--- src/rtl/register_pipe_pkg.sv ---
// rtl/register_pipe_pkg.sv - shared helpers for the elastic register pipe
package register_pipe_pkg;

    function automatic int clog2(input int n);
        int r;
        int v;
        r = 0;
        v = 1;
        while (v < n) begin
            v = v * 2;
            r = r + 1;
        end
        return r;
    endfunction

endpackage

--- src/rtl/register_pipe_stage.sv ---
// rtl/register_pipe_stage.sv - one valid/data register pair of the elastic pipe
module register_pipe_stage #(
    parameter int               WIDTH     = 17,
    parameter logic [WIDTH-1:0] RESET_VAL = '0
) (
    input  logic             clk,
    input  logic             reset_n,
    input  logic             load,
    input  logic             flush,
    input  logic             v_in,
    input  logic [WIDTH-1:0] d_in,
    output logic             v_out,
    output logic [WIDTH-1:0] d_out
);

    logic             v_q, v_d;
    logic [WIDTH-1:0] d_q, d_d;

    // Data only moves with a real word, so a stalled or drained stage keeps its value.
    always_comb begin
        v_d = v_q;
        d_d = d_q;
        if (flush) begin
            v_d = 1'b0;
        end else if (load) begin
            v_d = v_in;
        end
        if (load && v_in) begin
            d_d = d_in;
        end
    end

    always_ff @(posedge clk or negedge reset_n) begin
        if (!reset_n) begin
            v_q <= 1'b0;
            d_q <= RESET_VAL;
        end else begin
            v_q <= v_d;
            d_q <= d_d;
        end
    end

    assign v_out = v_q;
    assign d_out = d_q;

endmodule

--- src/rtl/register_pipe.sv ---
// rtl/register_pipe.sv - stallable multi-stage pipeline register with flush and occupancy
module register_pipe
    import register_pipe_pkg::*;
#(
    parameter int               WIDTH     = 17,
    parameter int               STAGES    = 2,
    parameter logic [WIDTH-1:0] RESET_VAL = '0,
    localparam int              CW        = clog2(STAGES + 1)
) (
    input  logic             clk,
    input  logic             reset_n,
    input  logic             in_valid,
    output logic             in_ready,
    input  logic [WIDTH-1:0] in_data,
    output logic             out_valid,
    input  logic             out_ready,
    output logic [WIDTH-1:0] out_data,
    input  logic             flush,
    output logic [CW-1:0]    count
);

    logic [STAGES-1:0] v;
    logic [WIDTH-1:0]  d [STAGES];
    logic [STAGES:0]   r;
    logic [CW-1:0]     count_q, count_d;
    logic              in_xfer, out_xfer;

    // A stage may load whenever it is empty or everything below it drains this cycle.
    always_comb begin
        r         = '0;
        r[STAGES] = out_ready;
        for (int i = STAGES - 1; i >= 0; i--) begin
            r[i] = !v[i] || r[i+1];
        end
    end

    for (genvar g = 0; g < STAGES; g++) begin : g_stage
        if (g == 0) begin : g_first
            register_pipe_stage #(.WIDTH(WIDTH), .RESET_VAL(RESET_VAL)) u_stage (
                .clk    (clk),
                .reset_n(reset_n),
                .load   (r[g]),
                .flush  (flush),
                .v_in   (in_valid),
                .d_in   (in_data),
                .v_out  (v[g]),
                .d_out  (d[g])
            );
        end else begin : g_next
            register_pipe_stage #(.WIDTH(WIDTH), .RESET_VAL(RESET_VAL)) u_stage (
                .clk    (clk),
                .reset_n(reset_n),
                .load   (r[g]),
                .flush  (flush),
                .v_in   (v[g-1]),
                .d_in   (d[g-1]),
                .v_out  (v[g]),
                .d_out  (d[g])
            );
        end
    end

    assign in_ready  = r[0] && !flush;
    assign out_valid = v[STAGES-1];
    assign out_data  = d[STAGES-1];
    assign in_xfer   = in_valid && in_ready;
    assign out_xfer  = out_valid && out_ready;

    always_comb begin
        count_d = count_q;
        if (flush) begin
            count_d = '0;
        end else begin
            count_d = count_q + CW'(in_xfer) - CW'(out_xfer);
        end
    end

    always_ff @(posedge clk or negedge reset_n) begin
        if (!reset_n) begin
            count_q <= '0;
        end else begin
            count_q <= count_d;
        end
    end

    assign count = count_q;

endmodule

--- config.mk ---
export PLATFORM = asap7
export DESIGN_NAME = register_pipe
export DESIGN_NICKNAME = d
export VERILOG_FILES = /design/src/rtl/register_pipe_pkg.sv /design/src/rtl/register_pipe_stage.sv /design/src/rtl/register_pipe.sv
export SDC_FILE = /design/constraint.sdc
export NUM_CORES = 1
export LEC_CHECK = 0
export ABC_AREA = 1
export BUFFER_PORTS_ARGS = -buffer_cell BUFx2_ASAP7_75t_R
export CELL_PAD_IN_SITES_DETAIL_PLACEMENT = 0
export CELL_PAD_IN_SITES_GLOBAL_PLACEMENT = 1
export CORE_UTILIZATION = 42
export CORNER = BC
export DETAILED_ROUTE_END_ITERATION = 16
export HOLD_SLACK_MARGIN = 15.0
export PLACE_DENSITY = 0.9
export SLEW_MARGIN = 20
export SYNTH_ARGS = -nofsm -noshare
export SYNTH_HDL_FRONTEND = slang
export SYNTH_HIERARCHICAL = 1
export SYNTH_MINIMUM_KEEP_SIZE = 0
export SYNTH_SLANG_ARGS = --single-unit
--- constraint.sdc ---
# times in ps, capacitances in fF
create_clock -name clk -period 140 [get_ports clk]
set_input_delay 28 -clock clk [delete_from_list [all_inputs] [get_ports clk]]
set_output_delay 28 -clock clk [all_outputs]
set_load 2 [all_outputs]
==> impl_metrics.tcl, run 1 <==
set metrics [dict create \
    fmax_mhz 5986 \
    failed_checks "negative setup slack" \
    required_ps 112 \
    synth_seq_cells 38 \
    clock_tree_from_tritoncts "built" \
    timing.setup.critical_path_class "flip-flop to output port" \
    area_growth_pct 32.99 \
    core_um2 90.32 \
    die_area_um2 134.2 \
    synth.avg_cell_area_um2 0.1501 \
    grt.total_usage_pct 5.716 \
    cts_inserted_buffers 5 \
    number_of_diodes_added_for_antenna_fixing 0 \
    cp_data_arrival_time_ps 139 \
    numClockSinks 38 \
    grt_max_degree 22 \
    critical_path.max_fanout 2 \
    globalRoute.totalOverflow 0 \
    post_synth_instance_area_um2 38.58 \
    route.detailed.vias_per_inst 4.930 \
    row_count 35 \
    floorplan.initialDensity_pct 42.71 \
    wl_m2_um 220 \
    detail_route.drc_violations 0 \
    syn-instance-count 257 \
    min_period_ps 167.0 \
    route.detailed.wl_per_inst_um 1.215 \
    p_leak_nw 30.11 \
    dieHeight_um 11.58 \
    timing_hold_violations_final 0 \
    dr_total_vias 2337 \
    stdcell_count 474 \
    wire_length_of_the_first_global_routing_pass_um 1017 \
    die_w_um 11.58 \
    max-slew-margin-rel_pct 79.03 \
    route.m4.wl_um 29 \
    n_fill_cell 449 \
    timing.final.max_slew_violations 0 \
    fin_nets 425 \
    clockBufferDepth 2 \
    timing.critical_path.from_type "flip-flop" \
    cap_violations 0 \
    setup_crit_end_kind "output port" \
    number_of_global_route_vias_before_repair 2348 \
    boundaryPins 43 \
    drt.antenna.violating_nets 0 \
    pwr_density_cell_nw_per_um2 21490 \
    route.final.wire_length_um 576 \
    holdCritPathClass "primary input to flip-flop" \
    run_status "finished with violations" \
    setup_ws_ps -27.05 \
    ys_seq_area_share_pct 37.34 \
    last_weighted_congestion_value_of_the_routability_driven_placer 0.4950 \
    port_buffers 42 \
    root_buffer "BUFx2_ASAP7_75t_R" \
    fin_hold_ws_ps 17.01 \
    yosys.cell_types.count 16 \
    place_hpwl_um 429 \
    timing.clock.skew_ps 2.871 \
    slew_of_the_pin_with_the_lowest_slew_margin_ps 67.10 \
    ys.warnings.count 34 \
    cts.clk_slew.worst_paths_ps 25 \
    setup_viol 40 \
    initialDrtViolationCount 39 \
    worst_ir_drop_vdd_v 0.006848 \
    fraction_of_layout_instances_using_a_drive_strength_above_1_pct 48.76 \
    htreeDepth 2 \
    worst_skew_pair.late_latency_ps 39 \
    final_clock_period_utilization_by_the_worst_path_pct 119.3 \
    grt_setup_unrepaired "true" \
    dp_worst_setup_slack_ps -18.53 \
    first_pass_iters 2 \
    m3_routed_wirelength_um 298 \
    placed_cells 409 \
]
==> sequential cells by signal (all words and copies together) (netlist names) <==
register and flops:
g_stage.g_first.u_stage/v_out 1, g_stage.g_next.u_stage/v_out 1, g_stage.g_first.u_stage/d_out 17, count 2, g_stage.g_next.u_stage/d_out 17
==> repair_timing <==
action,CTS,global route
hold endpoints to repair,37,5
gates cloned,4,0
setup buffers,20,3
pin swaps,4,9
gates resized for setup,30,28
setup endpoints to repair,57,59
hold buffers,25,5
==> logic make-up (layout without fill, tap and decap cells) <==
family / after synthesis / count (layout) / share of synthesized area (%)
buffers and inverters: 95 / 207 / 20.79
DFF: 38 / 38 / 37.34
xor gates and xnor gates: 1 / 1 / 0.4157
and+or+nand+nor: 80 / 80 / 29.02
other: 3 / 38 / 0.3401
AOI/OAI and AO/OA: 40 / 40 / 12.09
==> placed cells by master, fill, tap and decap left out, drive strengths merged <==
| master | netlist | layout |
|---|---|---|
| AOI21 | 38 | 38 |
| INV | 79 | 79 |
| AND2 | 1 | 1 |
| OAI21 | 1 | 1 |
| NOR3 | 1 | 1 |
| TIEHI | 3 | 38 |
| NOR2 | 2 | 2 |
| NAND2 | 40 | 40 |
| AND3 | 1 | 1 |
| BUF | 16 | 128 |
| DFFASRHQN | 38 | 38 |
| XOR2 | 1 | 1 |
| NAND3 | 35 | 35 |
| OA211 | 1 | 1 |
==> worst max-delay path, cell delays in order, from the launching register on <==
cell and delay, ps:
DFFASRHQNx1_ASAP7_75t_R 45, INVx2_ASAP7_75t_R 8, INVx2_ASAP7_75t_R 8, NOR2x2_ASAP7_75t_R 9, AOI21x1_ASAP7_75t_R 13, BUFx3_ASAP7_75t_R 17
==> area by class of cell <==
class / count / area (um2) / share of cell area (%)
clock buffers: 8 / 0.8456 / 1.648
inverters: 79 / 4.039 / 7.872
multi-input cells: 121 / 17.19 / 33.50
flip-flops and latches: 38 / 14.41 / 28.08
well taps: 70 / 2.041 / 3.978
tie cells: 38 / 1.662 / 3.240
repair buffers: 120 / 11.12 / 21.68
==> synth_stat cells <==
library cell	count	area, um2
INVx1_ASAP7_75t_R	54	2.362
OAI21x1_ASAP7_75t_R	1	0.1166
XOR2x2_ASAP7_75t_R	1	0.1604
NAND2x1_ASAP7_75t_R	16	1.400
TIEHIx1_ASAP7_75t_R	3	0.1312
AOI21x1_ASAP7_75t_R	38	4.432
NOR3x1_ASAP7_75t_R	1	0.1604
AND2x4_ASAP7_75t_R	1	0.1458
NOR2x2_ASAP7_75t_R	2	0.2916
BUFx12f_ASAP7_75t_R	16	4.199
NAND2x2_ASAP7_75t_R	24	3.499
DFFASRHQNx1_ASAP7_75t_R	38	14.41
NAND3x1_ASAP7_75t_R	35	5.613
OA211x2_ASAP7_75t_R	1	0.1166
AND3x1_ASAP7_75t_R	1	0.08748
INVx2_ASAP7_75t_R	25	1.458
==> final timing paths <==
path	end	depth (start not counted)	slack, ps	start
worst min-delay path	g_stage[0].g_first.u_stage/d_out[0]	4	17	in_data[0]
worst max-delay path	in_ready	5	-27	g_stage[1].g_next.u_stage/v_out
worst max register to register	g_stage[1].g_next.u_stage/d_out[9]	10	-25	g_stage[1].g_next.u_stage/v_out
worst min register to register	g_stage[0].g_first.u_stage/d_out[14]	3	49	g_stage[0].g_first.u_stage/d_out[14]
max in group asynchronous	g_stage[1].g_next.u_stage/v_out	4	94	reset_n
min in group asynchronous	g_stage[0].g_first.u_stage/d_out[6]	4	20	reset_n
==> metal layers <==
layer | up-vias | GRT usage [%] | part of all wire (%)
M7 | - | 0 | 0
M2 | 1243 | 12.08 | 38
M5 | 0 | 2.740 | 4.9
M3 | 70 | 11.83 | 52
M1 | 996 | - | -
M4 | 28 | 1.308 | 5.0
M6 | 0 | 0 | 0
==> power by group <==
group | switching, mW | internal (mW) | total (mW)
clock | 0.134 | 0.137 | 0.271
combinational | 0.219 | 0.199 | 0.417
sequential | 0.0336 | 0.380 | 0.414
total | 0.386 | 0.716 | 1.10
==> per-stage QoR <==
step / power, mW / setup TNS, ps / util [%] / instance area, um2
after detailed placement: 0.7454 / -519.6 / 48.04 / 43.39
after floorplan: 0.6810 / -548.8 / - / 40.12
after CTS: 1.083 / -771.8 / 54.83 / 49.53
after global routing: 1.143 / -1093 / 56.80 / 51.31
final: 1.103 / -852.5 / 56.80 / 51.31
after global placement: 0.7411 / -460.0 / 48.04 / 43.39
Power figures use the tool's default switching activity.
==> inputs of run 2 (changes only) <==
SLEW_MARGIN = unset   (was 20)
clock period = 150 ps   (was 140 ps; I/O delays follow)
==> run 2 against run 1 <==
  * The run still ends with negative setup slack unresolved
  * Global-route usage fell by 0.58 points
  * Clock skew rose by 0.91 ps
  * Die area did not move
  * Critical path depth did not move
  * Worst setup slack improved by 11 ps
  * Highest routed layer unchanged
  * Hold slack improved by 0.46 ps
  * Flip-flop and latch count did not move
  * First-iteration DRC count rose by 33%
  * Final cell count fell by 7.0%
  * Design area fell by 9.2%
==> impl_metrics.tcl, run 2 (synthesis gave the netlist of run 1 again) <==
set metrics [dict create \
    mostFrequentLayoutCells "BUFx2_ASAP7_75t_R, INVx1_ASAP7_75t_R, AOI21x1_ASAP7_75t_R, DFFASRHQNx1_ASAP7_75t_R, TIEHIx1_ASAP7_75t_R" \
    worst_path_max_delay_cell "DFFASRHQNx1_ASAP7_75t_R" \
    setup_crit_end_kind "output port" \
    detail_route.drc_violations 0 \
    pwr_density_cell_nw_per_um2 20350 \
    r2r_setup_slack_ps -15 \
    cts_inserted_buffers 5 \
    boundaryPins 43 \
    cap_violations 0 \
    grt.total_usage_pct 5.141 \
    max-slew-margin-rel_pct 59.40 \
    placed_cells 403 \
    multiInputGateArea_um2 16.27 \
    failed_checks "negative setup slack" \
    cp_data_arrival_time_ps 136 \
    reg2reg_from "g_stage[1].g_next.u_stage/v_out" \
    holdPathEnd "g_stage[0].g_first.u_stage/d_out[0]" \
    n_fill_cell 469 \
    route.detailed.wl_per_inst_um 1.195 \
    fmax_mhz 6016 \
    timing.clock.skew_ps 3.779 \
    holdCritPathClass "primary input to flip-flop" \
    fin_nets 392 \
    worst_ir_drop_vdd_v 0.006188 \
    hp-start "in_data[0]" \
    die_area_um2 134.2 \
    required_ps 120 \
    dieHeight_um 11.58 \
    route.final.wire_length_um 527 \
    critical_path.n_buffers_inverters 3 \
    dr_total_vias 2195 \
    numClockSinks 38 \
    slowest_delay_ps 45 \
    final_clock_period_utilization_by_the_worst_path_pct 110.8 \
    root_buffer "BUFx2_ASAP7_75t_R" \
    final_util_pct 51.59 \
    globalRoute.totalOverflow 0 \
    drt.antenna.violating_nets 0 \
    timing.setup.critical_path_class "flip-flop to output port" \
    seq_area_um2 14.41 \
    most_frequent_standard_cell_in_the_layout_excluding_fill_and_tap_cells "BUFx2_ASAP7_75t_R" \
    timing.final.max_slew_violations 0 \
    fin_hold_ws_ps 17.47 \
    grt_max_degree 39 \
    delay_heaviest_family_cp "flip-flops" \
    clock_tree_from_tritoncts "built" \
    p_leak_nw 24.66 \
    worst-r2r-cell-count 9 \
    htreeDepth 2 \
    cp_cell_sequence "INVx2, INVx2, NOR2x2, AOI21x1, BUFx3" \
    setup_viol 40 \
    route.detailed.vias_per_inst 4.977 \
    worst_r2r_endpoint "g_stage[0].g_first.u_stage/d_out[1]" \
    number_of_global_route_vias_before_repair 2111 \
    stdcell_count 441 \
    core_um2 90.32 \
    die_w_um 11.58 \
    critical-path-top-cell-by-count "INVx2_ASAP7_75t_R" \
    run_status "finished with violations" \
    slew_of_the_pin_with_the_lowest_slew_margin_ps 129.9 \
    min_delay_path_depth 4 \
    clockBufferDepth 2 \
    min_period_ps 166.2 \
    setup_ws_ps -16.23 \
    critical_path.max_fanout 3 \
    last_weighted_congestion_value_of_the_routability_driven_placer 0.5084 \
    area_growth_pct 20.79 \
    wire_length_of_the_first_global_routing_pass_um 914 \
    initialDrtViolationCount 52 \
    number_of_diodes_added_for_antenna_fixing 0 \
    cts.clk_slew.worst_paths_ps 25 \
    port_buffers 42 \
    timing.critical_path.from_type "flip-flop" \
    timing_hold_violations_final 0 \
    place_hpwl_um 414 \
    first_pass_iters 3 \
    worst_skew_pair.late_latency_ps 39 \
    floorplan.initialDensity_pct 42.71 \
    fraction_of_layout_instances_using_a_drive_strength_above_1_pct 41.78 \
    grt_setup_unrepaired "true" \
    row_count 35 \
]
## run 2: cell types whose count changed in the layout (fill, tap and decap cells not counted), sizes merged
cell / before / now
BUF: 128 / 95
## run 2: layout make-up
cell class	count	area share, %
Tap cell	70	4.380
Timing Repair Buffer	87	16.08
Tie cell	38	3.567
Sequential cell	38	30.91
Clock buffer	8	1.815
Multi-Input combinational cell	121	34.92
Inverter	79	8.323
## run 2: through the flow
stage | cell area [um2] | setup TNS [ps] | power [mW] | setup WS (ps)
after floorplan | 40.12 | -185.0 | 0.6355 | -7.744
after global placement | 42.81 | -91.74 | 0.6875 | -4.966
after detailed placement | 42.81 | -116.3 | 0.6920 | -6.346
after CTS | 46.16 | -320.4 | 0.9549 | -16.62
after global routing | 46.60 | -559.6 | 0.9854 | -21.99
final | 46.60 | -351.1 | 0.9483 | -16.23
## run 2: what timing repair did
action / 4_1_cts / 5_1_grt
gates cloned: 2 / 1
gates resized for setup: 14 / 6
hold endpoints to repair: 51 / 0
pin swaps: 4 / 3
hold buffers: 20 / 0
setup buffers: 6 / 1
endpoints found under the setup margin: 39 / 41
## run 2: worst max path at each step
stage | slack (ps) | startpoint | endpoint | depth (start not counted)
after global placement | -5 | g_stage[1].g_next.u_stage/v_out | g_stage[1].g_next.u_stage/d_out[3] | 8
after floorplan | -8 | g_stage[1].g_next.u_stage/v_out | g_stage[0].g_first.u_stage/d_out[11] | 9
after global routing | -22 | g_stage[1].g_next.u_stage/v_out | in_ready | 5
after CTS | -17 | g_stage[1].g_next.u_stage/v_out | in_ready | 5
after detailed placement | -6 | g_stage[1].g_next.u_stage/v_out | g_stage[1].g_next.u_stage/d_out[5] | 8
final | -16 | g_stage[1].g_next.u_stage/v_out | in_ready | 5
## run 2: layer usage
layer | global-route usage (%) | wire length (um) | vias up
M1 | - | - | 937
M2 | 11.75 | 212 | 1143
M3 | 9.617 | 251 | 88
M4 | 1.665 | 36 | 27
M5 | 2.340 | 27 | 0
M6 | 0 | 0 | 0
M7 | 0 | 0 | -
## run 2: where the power goes
part | switching (mW) | leakage, nW | internal, mW
Sequential | 0.0388 | 4.32 | 0.355
Clock | 0.121 | 0.641 | 0.128
Combinational | 0.178 | 19.7 | 0.127
## run 2: worst min-delay path, cell delays in order
cell and delay, ps:
BUFx2_ASAP7_75t_R 10, BUFx2_ASAP7_75t_R 13, NAND3x1_ASAP7_75t_R 12, NAND2x1_ASAP7_75t_R 6
